### src/rtl/mul_div_sequencer_if.sv
// -----------------------------------------------------------------------------
// mul_div_sequencer_if
// Request/result bundle between the execution stage and the multiply/divide
// sequencer. The master (execution stage) drives the request side. The slave
// (sequencer) drives status and results.
//
// Signals
//   start, cancel      request pulse / synchronous abort
//   op[0:1]            00 MULU, 01 MULS, 10 DIVU, 11 DIVS (op[0] = divide)
//   a, b [0:WIDTH-1]   operands; bit 0 is the MSB (sign bit)
//   busy, done, err    status; err is meaningful while done is high
//   resHi, resLo       product high/low word, or remainder/quotient
// -----------------------------------------------------------------------------
`ifndef WORD_LENGTH
`define WORD_LENGTH 32
`endif

interface mul_div_sequencer_if #(
    parameter int WIDTH = `WORD_LENGTH
);
    logic               start;
    logic               cancel;
    logic [0:1]         op;
    logic [0:WIDTH-1]   a;
    logic [0:WIDTH-1]   b;
    logic               busy;
    logic               done;
    logic               err;
    logic [0:WIDTH-1]   resHi;
    logic [0:WIDTH-1]   resLo;

    modport master (
        output start, cancel, op, a, b,
        input  busy, done, err, resHi, resLo
    );

    modport slave (
        input  start, cancel, op, a, b,
        output busy, done, err, resHi, resLo
    );
endinterface

### src/rtl/mul_div_sequencer.sv
// -----------------------------------------------------------------------------
// mul_div_sequencer
// Multi-cycle multiply/divide unit for the VCPU-32 execution stage. Each
// operation takes one SETUP cycle, then WIDTH ITER steps on a shared 2*WIDTH
// shift register, then one FIXUP cycle. After that, done pulses for one cycle.
// The multiply is radix-2 shift-add on operand magnitudes. The divide is
// restoring division on magnitudes. FIXUP restores the signs.
//
// Ports
//   clk    rising-edge clock
//   rstN   asynchronous active-low reset
//   bus    mul_div_sequencer_if.slave (request in; busy/done/err/results out)
//
// Configuration
//   VCPU32_MULDIV_DIV_EN  defined: DIVU/DIVS are implemented.
//                         undefined: divide ops finish with err=1 and zero
//                         results.
//   WIDTH must match the WIDTH of the connected interface and be >= 4.
// -----------------------------------------------------------------------------
`ifndef WORD_LENGTH
`define WORD_LENGTH 32
`endif

module mul_div_sequencer #(
    parameter int WIDTH = `WORD_LENGTH
) (
    input  logic                clk,
    input  logic                rstN,
    mul_div_sequencer_if.slave  bus
);
    localparam int CW = $clog2(WIDTH + 1);

    typedef enum logic [2:0] {S_IDLE, S_SETUP, S_ITER, S_FIXUP, S_DONE} state_t;

    state_t             r_state;
    logic [1:0]         r_op;       // [1] = divide, [0] = signed
    logic [WIDTH-1:0]   r_a;        // raw operand until SETUP, then magnitude
    logic [WIDTH-1:0]   r_b;
    logic [2*WIDTH-1:0] r_acc;      // {hi, lo}: product, or {rem, quo}
    logic [CW-1:0]      r_cnt;
    logic               r_sa, r_sb;
    logic               r_eflag;    // SETUP found an error; FIXUP publishes r_acc as is
    logic               r_busy, r_done, r_err;
    logic [WIDTH-1:0]   r_res_hi, r_res_lo;

    logic               w_sa, w_sb;
    logic [WIDTH-1:0]   w_abs_a, w_abs_b;
    logic [WIDTH:0]     w_mul_sum;
    logic [2*WIDTH:0]   w_mul_wide;
    logic [2*WIDTH-1:0] w_mul_next;
    logic [2*WIDTH-1:0] w_fix;
`ifdef VCPU32_MULDIV_DIV_EN
    localparam logic [WIDTH-1:0] MIN_VAL = {1'b1, {(WIDTH-1){1'b0}}};
    logic [WIDTH:0]     w_div_shift;
    logic [WIDTH:0]     w_div_diff;
    logic [2*WIDTH-1:0] w_div_next;
    logic [WIDTH-1:0]   w_rem_fix, w_quo_fix;
`endif

    always_comb begin
        // NOTE: every always_comb output gets an unconditional value first so no path can infer a latch.
        w_sa       = r_op[0] & r_a[WIDTH-1];
        w_sb       = r_op[0] & r_b[WIDTH-1];
        w_abs_a    = w_sa ? -r_a : r_a;
        w_abs_b    = w_sb ? -r_b : r_b;
        // Multiply step: conditionally add the multiplicand into the upper half.
        // Then shift {carry, acc} right by one.
        w_mul_sum  = {1'b0, r_acc[2*WIDTH-1:WIDTH]} + {1'b0, r_a};
        w_mul_wide = r_acc[0] ? {w_mul_sum, r_acc[WIDTH-1:0]} : {1'b0, r_acc};
        w_mul_next = w_mul_wide[2*WIDTH:1];
        w_fix      = (r_sa ^ r_sb) ? -r_acc : r_acc;
`ifdef VCPU32_MULDIV_DIV_EN
        // Divide step: shift {rem, quo} left and trial-subtract the divisor.
        // The MSB of the (WIDTH+1)-bit difference is the borrow.
        w_div_shift = r_acc[2*WIDTH-1:WIDTH-1];
        w_div_diff  = w_div_shift - {1'b0, r_b};
        w_div_next  = w_div_diff[WIDTH]
                    ? {w_div_shift[WIDTH-1:0], r_acc[WIDTH-2:0], 1'b0}
                    : {w_div_diff[WIDTH-1:0],  r_acc[WIDTH-2:0], 1'b1};
        // The remainder follows the dividend's sign. The quotient truncates toward zero.
        w_rem_fix = r_sa ? -r_acc[2*WIDTH-1:WIDTH] : r_acc[2*WIDTH-1:WIDTH];
        w_quo_fix = (r_sa ^ r_sb) ? -r_acc[WIDTH-1:0] : r_acc[WIDTH-1:0];
        if (r_op[1]) begin
            w_fix = {w_rem_fix, w_quo_fix};
        end
`endif
    end

    always_ff @(posedge clk or negedge rstN) begin
        if (!rstN) begin
            // NOTE: operand and result registers are reset along with the FSM, so the outputs read zero after reset.
            r_state  <= S_IDLE;
            r_op     <= '0;
            r_a      <= '0;
            r_b      <= '0;
            r_acc    <= '0;
            r_cnt    <= '0;
            r_sa     <= 1'b0;
            r_sb     <= 1'b0;
            r_eflag  <= 1'b0;
            r_busy   <= 1'b0;
            r_done   <= 1'b0;
            r_err    <= 1'b0;
            r_res_hi <= '0;
            r_res_lo <= '0;
        end else if (bus.cancel) begin
            // Abort from any state. Results and err keep their last values.
            // NOTE: sequential state uses non-blocking assignments so every register updates from pre-edge values.
            r_state <= S_IDLE;
            r_busy  <= 1'b0;
            r_done  <= 1'b0;
        end else begin
            r_done <= 1'b0;
            unique case (r_state)
                S_IDLE, S_DONE: begin
                    if (bus.start) begin
                        r_op    <= bus.op;
                        r_a     <= bus.a;
                        r_b     <= bus.b;
                        r_state <= S_SETUP;
                        r_busy  <= 1'b1;
                    end else begin
                        r_state <= S_IDLE;
                        r_busy  <= 1'b0;
                    end
                end
                S_SETUP: begin
                    r_sa    <= w_sa;
                    r_sb    <= w_sb;
                    r_a     <= w_abs_a;
                    r_b     <= w_abs_b;
                    r_cnt   <= CW'(WIDTH);
                    r_eflag <= 1'b0;
                    // Multiply shifts the multiplier through lo. Divide shifts the dividend.
                    r_acc   <= {{WIDTH{1'b0}}, (r_op[1] ? w_abs_a : w_abs_b)};
                    r_state <= S_ITER;
`ifdef VCPU32_MULDIV_DIV_EN
                    // Error cases skip ITER. FIXUP then publishes the preloaded result.
                    if (r_op[1] && r_b == '0) begin
                        r_eflag <= 1'b1;
                        r_acc   <= {r_a, {WIDTH{1'b1}}};
                        r_state <= S_FIXUP;
                    end else if (r_op == 2'b11 && r_a == MIN_VAL && r_b == '1) begin
                        r_eflag <= 1'b1;
                        r_acc   <= {{WIDTH{1'b0}}, MIN_VAL};
                        r_state <= S_FIXUP;
                    end
`else
                    if (r_op[1]) begin
                        r_eflag <= 1'b1;
                        r_acc   <= '0;
                        r_state <= S_FIXUP;
                    end
`endif
                end
                S_ITER: begin
                    r_cnt <= r_cnt - CW'(1);
`ifdef VCPU32_MULDIV_DIV_EN
                    r_acc <= r_op[1] ? w_div_next : w_mul_next;
`else
                    r_acc <= w_mul_next;
`endif
                    if (r_cnt == CW'(1)) begin
                        r_state <= S_FIXUP;
                    end
                end
                S_FIXUP: begin
                    r_err                <= r_eflag;
                    {r_res_hi, r_res_lo} <= r_eflag ? r_acc : w_fix;
                    r_state              <= S_DONE;
                    r_busy               <= 1'b0;
                    r_done               <= 1'b1;
                end
                default: begin
                    r_state <= S_IDLE;
                    r_busy  <= 1'b0;
                end
            endcase
        end
    end

    assign bus.busy  = r_busy;
    assign bus.done  = r_done;
    assign bus.err   = r_err;
    assign bus.resHi = r_res_hi;
    assign bus.resLo = r_res_lo;
endmodule

### src/flat_wrapper.sv
// flat-port wrapper written by rule: the top's interface ports become plain ports
module mul_div_sequencer_flat 
#(
    parameter int WIDTH = `WORD_LENGTH
)
  (clk, rstN, bus_start, bus_cancel, bus_op, bus_a, bus_b, bus_busy, bus_done, bus_err, bus_resHi, bus_resLo);
  mul_div_sequencer_if #(.WIDTH(WIDTH)) bus_i ();
  input  logic clk;
  input  logic rstN;
  input wire logic [$bits(bus_i.start)-1:0] bus_start;
  input wire logic [$bits(bus_i.cancel)-1:0] bus_cancel;
  input wire logic [$bits(bus_i.op)-1:0] bus_op;
  input wire logic [$bits(bus_i.a)-1:0] bus_a;
  input wire logic [$bits(bus_i.b)-1:0] bus_b;
  output wire logic [$bits(bus_i.busy)-1:0] bus_busy;
  output wire logic [$bits(bus_i.done)-1:0] bus_done;
  output wire logic [$bits(bus_i.err)-1:0] bus_err;
  output wire logic [$bits(bus_i.resHi)-1:0] bus_resHi;
  output wire logic [$bits(bus_i.resLo)-1:0] bus_resLo;
  assign bus_i.start = bus_start;
  assign bus_i.cancel = bus_cancel;
  assign bus_i.op = bus_op;
  assign bus_i.a = bus_a;
  assign bus_i.b = bus_b;
  assign bus_busy = bus_i.busy;
  assign bus_done = bus_i.done;
  assign bus_err = bus_i.err;
  assign bus_resHi = bus_i.resHi;
  assign bus_resLo = bus_i.resLo;
  mul_div_sequencer #(.WIDTH(WIDTH)) u_core (.clk(clk), .rstN(rstN), .bus(bus_i));
endmodule
### config.mk
export PLATFORM = ihp-sg13g2
export DESIGN_NAME = mul_div_sequencer_flat
export DESIGN_NICKNAME = d
export VERILOG_FILES = /design/src/rtl/mul_div_sequencer_if.sv /design/src/rtl/mul_div_sequencer.sv /design/src/flat_wrapper.sv
export SDC_FILE = /design/constraint.sdc
export NUM_CORES = 1
export LEC_CHECK = 0
export BUFFER_PORTS_ARGS = -buffer_cell sg13g2_buf_2
export CAP_MARGIN = 5
export CORE_AREA = 30 30 249 252
export DETAILED_ROUTE_END_ITERATION = 8
export DIE_AREA = 0 0 279 282
export HOLD_SLACK_MARGIN = 0.08
export PLACE_DENSITY = 0.7
export SLEW_MARGIN = 20
export SYNTH_ARGS = -nofsm -noshare
export SYNTH_HDL_FRONTEND = slang
export SYNTH_SLANG_ARGS = --single-unit
### constraint.sdc
create_clock -name clk -period 6.68 [get_ports clk]
set_input_delay 1.336 -clock clk [delete_from_list [all_inputs] [get_ports clk]]
set_output_delay 1.336 -clock clk [all_outputs]
set_load 0.02 [all_outputs]
* Yosys cells after proc, flatten, opt, wreduce, memory -nomap -nowiden
Index checks and enable logic that the tools add are counted.
** Cells by class
- $add $sub $neg :: 5
- Reductions and logical operators :: 11
- Bitwise operators :: 4
- Equal/unequal tests :: 9
- Mux-type cells :: 23
** Operator list (count)
- two-way mux 32 bit :: 5
- two-way mux 64 bit :: 2
- one-hot mux 32 bit (2 select lines) :: 2
- one-hot mux 64 bit (2 select lines) :: 1
- two-way mux 65 bit :: 1
- negator 32 bit :: 2
- negator 64 bit :: 1
- adder 32 x 32 -> 33 bit :: 1
- one-hot mux 3 bit (4 select lines) :: 1
- one-hot mux 6 bit (2 select lines) :: 1
- two-way mux 1 bit :: 7
- == test 3 x 2 -> 1 bit (second input constant) :: 2
- == test 6 x 1 -> 1 bit (second input constant) :: 1
- two-way mux 3 bit :: 2
- AND reduction 2 bit :: 3
- AND reduction 3 bit :: 2
- subtractor 6 x 1 -> 6 bit (second input constant) :: 1
- != test 2 x 1 -> 1 bit (second input constant) :: 2
- AND reduction 4 bit :: 1
- nonzero test 2 bit :: 2
- OR reduction 2 bit :: 2
- == test 3 x 1 -> 1 bit (second input constant) :: 1
- == test 3 bit (second input constant) :: 1
- zero test 3 bit :: 1
- other kinds (6) :: 7
** Word-level totals
- Flip-flop bits (word level) :: 209
- Word-level logic and storage cells :: 66
- Bits of input ports :: 70
- Output and inout bits :: 67

* Depth between registers and ports, before layout
Gate-level depths: netlist (run 1).
- Word-level depth :: 4
- Gate-level depth with buffers :: 17
- Gate-level depth less buffers :: 13

* Least setup slack after synthesis (run 1)
Ideal clock, no wire load.
- Path type :: reg2reg
- Start :: reg u_core.r_acc[0]
- End :: reg u_core.r_res_hi[24], in the netlist u_core.bus.resHi[7]
- Data arrival time :: 2380 ps
- Data required time :: 6552 ps
- Path buffers :: 3
- Setup time :: 128 ps
- Stages on the path, launching flop included :: 17
- Setup slack :: 4172 ps
- Period minus slack after synthesis :: 2508 ps
- Cells stage by stage :: dfrbpq_1 -> buf_16 -> nor4_2 -> nand4_1 -> nor4_2 -> nand4_1 -> nor4_2 -> nand4_1 -> buf_4 -> nor4_2 -> nand3_1 -> nor4_2 -> and2_1 -> buf_2 -> a21oi_1 -> xnor2_1 -> o21ai_1
** On the way
- Longest elaborated chain between the ends :: 3
** Ends and longest elaborated chain
- start, declared :: line mul_div_sequencer.sv:39 : logic [2*WIDTH-1:0] r_acc;
- start signal, assigned :: line mul_div_sequencer.sv:135 : r_acc <= {{WIDTH{1'b0}}, (r_op[1] ? w_abs_a : w_abs_b)};
- start signal, assigned :: line mul_div_sequencer.sv:161 : r_acc <= w_mul_next;
- negator 64 bit :: line mul_div_sequencer.sv:71 : w_fix = (r_sa ^ r_sb) ? -r_acc : r_acc;
- two-way mux 64 bit :: line mul_div_sequencer.sv:71
- two-way mux 64 bit :: line mul_div_sequencer.sv:169 : {r_res_hi, r_res_lo} <= r_eflag ? r_acc : w_fix;
- end signal, assigned :: line mul_div_sequencer.sv:169
- end, declared :: line mul_div_sequencer.sv:44 : logic [WIDTH-1:0] r_res_hi, r_res_lo;
No other way between the ends.
A chain may end at the register's enable or synchronous reset.

* Worst setup path in the final report (run 1)
- Start :: reg u_core.r_acc[1]
- End :: reg u_core.r_res_hi[24], in the netlist u_core.bus.resHi[7]
The elaborated chain is that of the path after synthesis.

==> results.py, run 1 <==
metrics = {
    "critical_path": {
        "worstPathMaxFanout": 6,
        "worstPathArrival_ns": 3.40,
        "worstPathRequired_ns": 6.86,
        "endpoint_kind": "flip-flop",
        "startpoint_type": "flip-flop",
        "crit_type": "reg2reg",
        "rrSetupSlack_ns": 3.45,
    },
    "synthesis": {
        "synth_common_cells": "o21ai_1 (271), dfrbpq_1 (209), nand2_1 (178)",
        "yosys.cell_count.top_type": "o21ai_1",
        "synth_cell_types": 32,
        "netlist_area_um2": 23700,
        "synth_seq_cells": 209,
        "yosys_warnings": 1,
        "synthFlopType": "dfrbpq_1",
        "yosys-top-cells-area": "dfrbpq_1 (43%), o21ai_1 (10%), xnor2_1 (6.7%)",
        "synth.largest_area_cell": "dfrbpq_1",
        "synth_area_per_cell_um2": 14.3,
        "synth_top_cell_area_share_pct": 43.2,
        "synthCells": 1654,
        "seq_area_frac_synth_pct": 43.2,
        "synth_fp_nets": 1724,
    },
    "sta": {
        "worstMarginPinSlew_ns": 0.448,
        "fmax_mhz": 310,
        "fin_setup_tns_ns": 0,
        "min_period_over_period_pct": 48.3,
        "drv_fanout": 0,
        "max-slew-margin-rel_pct": 82.1,
        "final_max_slew_viol_count": 0,
        "fin_skew_ns": 0.0144,
        "period_needed_ns": 3.23,
        "hold_viol": 0,
        "setup_viol": 0,
        "rsz0062_at_grt": "no",
    },
    "finish": {
        "final_cell_area_um2": 26300,
        "nets": 1888,
        "antennaDiodeCount": 0,
        "utilization_pct": 54.9,
        "drive_gt1_share_pct": 9.73,
        "area_growth_pct": 10.8,
    },
    "cts": {
        "ctsHtreeMaxLevel": 2,
        "clkTransAtPathRegs_ns": 0.03,
        "postCtsSetupBuffers": 0,
        "cts.sinks": 209,
        "cts-buffers-inserted": 32,
        "clock_path_buffers": 3,
        "cts_resized": 0,
        "cts-root-buf": "buf_8",
        "clk_latency_ns": 0.31,
        "ctsHoldBuffers": 0,
        "tritoncts": "built",
    },
    "place": {
        "placed_area_um2": 24800,
        "dpl.hpwl_mm": 41.9,
        "gp_congestion": 0.500,
        "io_buffers": 136,
    },
    "global_routing": {
        "grt_overflow": 0,
        "grt_use_total_pct": 8.47,
        "grt_pass1_vias": 11746,
        "antenna_found_initial": 0,
        "grt_pass1_wl_mm": 80.0,
        "grt_max_degree": 9,
    },
    "status": {
        "status": "complete, no violations",
    },
    "route": {
        "firstDrtPassIters": 4,
        "ant_nets": 0,
        "drt_iter0_drc": 770,
        "routed_wl_mm": 51.9,
        "vias": 11932,
        "wl_per_cell_um": 28.5,
        "drcViolationCount": 0,
        "via_per_inst": 6.56,
    },
    "floorplanning": {
        "die_x_um": 279,
        "nWellTaps": 0,
        "fp.dieH_um": 282,
        "dieArea_um2": 78700,
        "rows": 58,
        "core_area_um2": 47900,
        "io_pins": 137,
        "initial_core_util_pct": 49.5,
    },
    "worst_hold_path": {
        "hp-class": "reg2reg",
    },
    "power_and_ir_drop": {
        "power_density_nw_per_um2": 214,
        "power_mw": 5.62,
        "ir_drop_mv": 3.79,
        "power_leakage_nw": 1490,
    },
    "flow_run": {
        "drv_cap": 0,
    },
}
-- sequential cells by signal, summed over array words and instances, names as in the netlist --
signal and cells:
u_core.r_acc 64, u_core.bus.resLo 32, u_core.r_op 2, u_core.r_a 32
u_core.bus.done 1, u_core.r_cnt 6, u_core.r_eflag 1, u_core.bus.busy 1
u_core.bus.resHi 32, u_core.r_b 32, u_core.r_sa 1, u_core.r_sb 1
u_core.r_state 3, u_core.bus.err 1
-- cells by family (layout without fill, tap and decap cells) --
group	count (synthesis)	in the layout	synth area share [%]
flops	209	209	43.2
compound gates	474	474	19.4
xor+xnor	148	148	9.06
mux	6	6	0.459
buf+inv	260	425	7.50
simple gates	557	557	20.3
-- cell type report --
type | instances | area [um2]
Clock inverter | 1 | 5.44
Timing Repair Buffer | 295 | 2390
Clock buffer | 34 | 1430
Multi-Input combinational cell | 1185 | 11700
Fill cell | 2684 | 21600
Sequential cell | 209 | 10200
Inverter | 95 | 517
-- placed cells by master (no fill, tap or decap), types with 8 or more instances in the layout --
master,instances
o21ai_1,271
dfrbpq_1,209
nand2_1,178
buf_1,159
buf_2,136
nor2_1,114
xnor2_1,110
inv_1,96
a22oi_1,90
a21oi_1,77
nand3_1,58
nor3_1,50
xor2_1,38
buf_16,29
nand4_1,27
a21o_1,25
nand2b_1,23
nor4_1,19
or2_1,18
and2_1,18
nor2b_1,12
a221oi_1,11
nand3b_1,10
or3_1,8
-- through the flow --
step / setup WS (ns) / cells / hold slack (ns)
after global routing: 3.10 / 1819 / 0.296
after detailed placement: 3.44 / 1784 / 0.276
final: 3.45 / 1819 / 0.279
after floorplan: 4.17 / 1654 / 0.270
after CTS: 3.44 / 1819 / 0.283
after global placement: 3.59 / 1784 / 0.273
-- per-layer routing --
layer | wire (um) | global-route usage [%]
Metal3 | 23600 | 13.9
Metal2 | 26300 | 20.4
Metal4 | 1960 | 0.124
Metal5 | 0 | 0
-- worst paths after layout --
kind | start | endpoint | depth (start not counted)
setup / recovery | u_core.r_acc[1] | u_core.bus.resHi[7] | 13
hold / removal | u_core.bus.resHi[30] | u_core.bus.resHi[30] | 2
setup reg to reg | u_core.r_acc[1] | u_core.bus.resHi[7] | 13
hold reg to reg | u_core.bus.resHi[30] | u_core.bus.resHi[30] | 2
max in group asynchronous | rstN | u_core.bus.resLo[24] | 7
min in group asynchronous | rstN | u_core.r_op[1] | 1
-- power by group --
part           internal [mW]  total [mW]  switching, mW
Clock                  0.682        1.05          0.368
Sequential              2.37        2.73          0.362
Combinational          0.720        1.84           1.12
-- worst max-delay path, stage by stage, from the launching register on --
cell      delay (ns)
dfrbpq_1        0.24
nor4_2          0.23
nand4_1         0.22
nor4_2          0.17
nand4_1         0.23
nor4_2          0.21
nand4_1         0.35
nor4_2          0.28
nand3_1         0.24
nor4_2          0.36
and2_1          0.26
a21oi_1         0.11
xnor2_1         0.11
o21ai_1         0.09
Power figures use the tool's default switching activity.
==> run 2: changes to the inputs <==
--- a/config.mk
+++ b/config.mk
@@ -5,13 +5,14 @@
 export SDC_FILE = /design/constraint.sdc
 export NUM_CORES = 1
 export LEC_CHECK = 0
+export ABC_AREA = 1
 export BUFFER_PORTS_ARGS = -buffer_cell sg13g2_buf_2
 export CAP_MARGIN = 5
-export CORE_AREA = 30 30 249 252
+export CORE_AREA = 30 30 244 247
 export DETAILED_ROUTE_END_ITERATION = 8
-export DIE_AREA = 0 0 279 282
+export DIE_AREA = 0 0 274 277
 export HOLD_SLACK_MARGIN = 0.08
-export PLACE_DENSITY = 0.7
+export PLACE_DENSITY = 0.73
 export SLEW_MARGIN = 20
 export SYNTH_ARGS = -nofsm -noshare
 export SYNTH_HDL_FRONTEND = slang
==> constraint.sdc (replaced) <==
create_clock -name clk -period 2.7 [get_ports clk]
set_input_delay 0.54 -clock clk [delete_from_list [all_inputs] [get_ports clk]]
set_output_delay 0.54 -clock clk [all_outputs]
set_load 0.02 [all_outputs]
==> run 2 against run 1 <==
The run now ends with negative setup slack unresolved. Die area down 3.5%. Via count up 5.3%. Combinational power increased to 3.7 times the previous value. Synthesized area decreased by 4.7%. Non-clock buffer count increased by 282. Sequential share of layout area is 2.9 points lower. Global-route usage is 0.29 points higher. Largest power group unchanged. Highest routed layer is now Metal5.
==> results.py, run 2 <==
metrics = {
    "power_and_ir_drop": {
        "p_comb_share_pct": 41.9,
        "seqPwrFrac_pct": 42.2,
        "power_mw": 16.4,
        "p_switching_mw": 5.79,
        "sw_frac_of_total_pct": 35.4,
        "ir_drop_mv": 11.2,
        "pwr-share-clk_pct": 15.9,
        "power_density_nw_per_um2": 576,
        "power_leakage_nw": 1280,
        "internal-power_mw": 10.6,
    },
    "route": {
        "vias": 12566,
        "ant_nets": 0,
        "drcViolationCount": 0,
        "wl_per_cell_um": 24.9,
        "routed_wl_mm": 53.7,
        "firstDrtPassIters": 5,
        "via_per_inst": 5.83,
        "drt_iter0_drc": 758,
    },
    "critical_path": {
        "worstPathRequired_ns": 2.87,
        "slowest_delay_ns": 0.19,
        "startpoint_type": "flip-flop",
        "worstPathMaxFanout": 3,
        "worstPathArrival_ns": 3.67,
        "endpoint_kind": "flip-flop",
        "crit_type": "reg2reg",
        "slowest_stage": "dfrbpq_2",
        "cp_top_family": "simple AND/OR/NAND/NOR gates",
        "crit_buf_inv": 7,
        "cp_common_cell": "nor2_2",
    },
    "finish": {
        "area_growth_pct": 25.7,
        "antennaDiodeCount": 0,
        "largest_reg_flops": 64,
        "nets": 2225,
        "regMostFlops": "u_core.r_acc",
        "final_cell_area_um2": 28400,
        "stdcell_count": 2156,
        "drive_gt1_share_pct": 17.1,
        "final_cell_mix": "buf_1 (416), nand2_1 (206), dfrbpq_1 (200)",
        "layout_commonest_cell": "buf_1",
    },
    "synthesis": {
        "synth_fp_nets": 1698,
        "synth_area_per_cell_um2": 13.9,
        "synth.largest_area_cell": "dfrbpq_1",
        "synth_seq_cells": 209,
        "yosys.cell_count.top_type": "nand2_1",
        "synthCells": 1628,
        "yosys_warnings": 1,
        "synthFlopType": "dfrbpq_1",
        "netlist_area_um2": 22600,
        "synth_common_cells": "nand2_1 (246), dfrbpq_1 (209), inv_1 (194)",
        "yosys-top-cells-area": "dfrbpq_1 (45%), nand2_1 (7.9%), a21oi_1 (6.8%)",
        "synth_cell_types": 29,
        "synth_top_cell_area_share_pct": 45.3,
        "seq_area_frac_synth_pct": 45.3,
    },
    "sta": {
        "fmax_mhz": 286,
        "min_period_over_period_pct": 129,
        "drv_fanout": 0,
        "period_needed_ns": 3.49,
        "worstMarginPinSlew_ns": 0.374,
        "hold_viol": 0,
        "rsz0062_at_grt": "yes",
        "setup_slack_ns": -0.794,
        "fin_skew_ns": 0.0166,
        "setup_viol": 69,
        "hold_ws_ns": 0.299,
        "final_max_slew_viol_count": 0,
        "max-slew-margin-rel_pct": 85.1,
    },
    "global_routing": {
        "grt.busiest_layer": "Metal2",
        "use_metal4_pct": 0.436,
        "antenna_found_initial": 0,
        "metal3_usage_pct": 13.5,
        "grt_pass1_wl_mm": 80.0,
        "grt_max_degree": 9,
        "grt_overflow": 0,
        "metal2_usage_pct": 22.1,
        "grt_use_total_pct": 8.75,
        "grt_pass1_vias": 12232,
    },
    "place": {
        "gp_congestion": 0.532,
        "io_buffers": 136,
        "dpl.hpwl_mm": 41.1,
        "dpl.cell_count": 2000,
        "placed_area_um2": 25700,
    },
    "floorplanning": {
        "nWellTaps": 0,
        "io_pins": 137,
        "core_area_um2": 46000,
        "die_x_um": 274,
        "initial_core_util_pct": 49.1,
        "dieArea_um2": 75900,
        "rows": 57,
        "fp.dieH_um": 277,
    },
    "cts": {
        "clock_path_buffers": 3,
        "cts.sinks": 209,
        "ctsHoldBuffers": 0,
        "ctsHtreeMaxLevel": 2,
        "clk_latency_ns": 0.31,
        "clkTransAtPathRegs_ns": 0.03,
        "tritoncts": "built",
        "cts-buffers-inserted": 32,
        "cts-root-buf": "buf_8",
    },
    "flow_run": {
        "drv_cap": 0,
    },
    "status": {
        "violations": "negative setup slack",
        "status": "finished, violations left",
    },
    "worst_hold_path": {
        "hp-class": "reg2reg",
    },
}
-- run 2: changes by cell type after synthesis, sizes merged, moves of 26 or more --
cell | previous run | this run
a21o | 25 | 51
nor2 | 114 | 175
nor3 | 50 | 14
o21ai | 271 | 166
a21oi | 77 | 170
buf | 165 | 84
nand2 | 178 | 253
a22oi | 90 | 46
inv | 95 | 199
-- run 2: area by class of cell --
type	count	area, um2
clock inverters	1	5.44
flip-flops and latches	209	10300
multi-input cells	1136	11000
fillers	2410	17600
clock buffers	34	1430
repair buffers	577	4520
inverters	199	1160
-- run 2: routing by layer --
| layer | wire length (um) | vias up |
|---|---|---|
| Metal1 | - | 6526 |
| Metal2 | 28200 | 5623 |
| Metal5 | 53 | - |
| Metal4 | 2690 | 12 |
| Metal3 | 22700 | 405 |
-- run 2: what timing repair did --
item	in CTS	in global routing
endpoints found under the setup margin	62	81
pin swaps	26	44
cloned	0	0
setup buffers	90	84
resized for setup	20	88
-- run 2: cell families after synthesis --
group,count (synthesis),share of synthesized area [%]
flops,209,45.3
xor+xnor,116,7.45
buf+inv,283,7.61
simple gates,584,20.8
mux,3,0.241
compound gates,433,18.6
-- run 2: power by group through the flow --
stage	Clock (mW)	Sequential [mW]	Combinational [mW]
floorplan	0	7.00	4.02
detailed placement	0	6.92	6.43
global route	2.71	7.03	7.61
global placement	0	6.89	6.26
finish	2.60	6.91	6.86
CTS	2.61	6.90	6.54
-- run 2: worst register-to-register path: cells and delay by family (launching register included) --
family / cells / stage delay [ns]
compound gates: 2 / 0.15
flops: 1 / 0.19
simple gates: 30 / 2.58
buf+inv: 7 / 0.44
-- run 2: path summary, 6_finish.rpt --
path	endpoint	cells past startpoint	start	slack, ns
setup reg to reg	u_core.bus.resHi[5]	39	u_core.r_acc[2]	-0.79
hold / removal	u_core.bus.resHi[0]	2	u_core.bus.resHi[0]	0.30
min in group asynchronous	u_core.r_a[3]	2	rstN	0.65
setup / recovery	u_core.bus.resHi[5]	39	u_core.r_acc[2]	-0.79
hold reg to reg	u_core.bus.resHi[0]	2	u_core.bus.resHi[0]	0.30
max in group asynchronous	u_core.r_acc[23]	4	rstN	1.46
-- run 2: per-stage QoR --
| step | setup TNS [ns] | setup WS, ns | util (%) |
|---|---|---|---|
| 2_1_floorplan | -8.36 | -0.516 | - |
| 6_report | -27.90 | -0.794 | 61.8 |
| 3_3_place_gp | -18.57 | -0.764 | 55.9 |
| 5_1_grt | -48.66 | -1.14 | 61.8 |
| 4_1_cts | -21.50 | -0.776 | 60.6 |
| 3_5_place_dp | -24.49 | -0.858 | 55.9 |
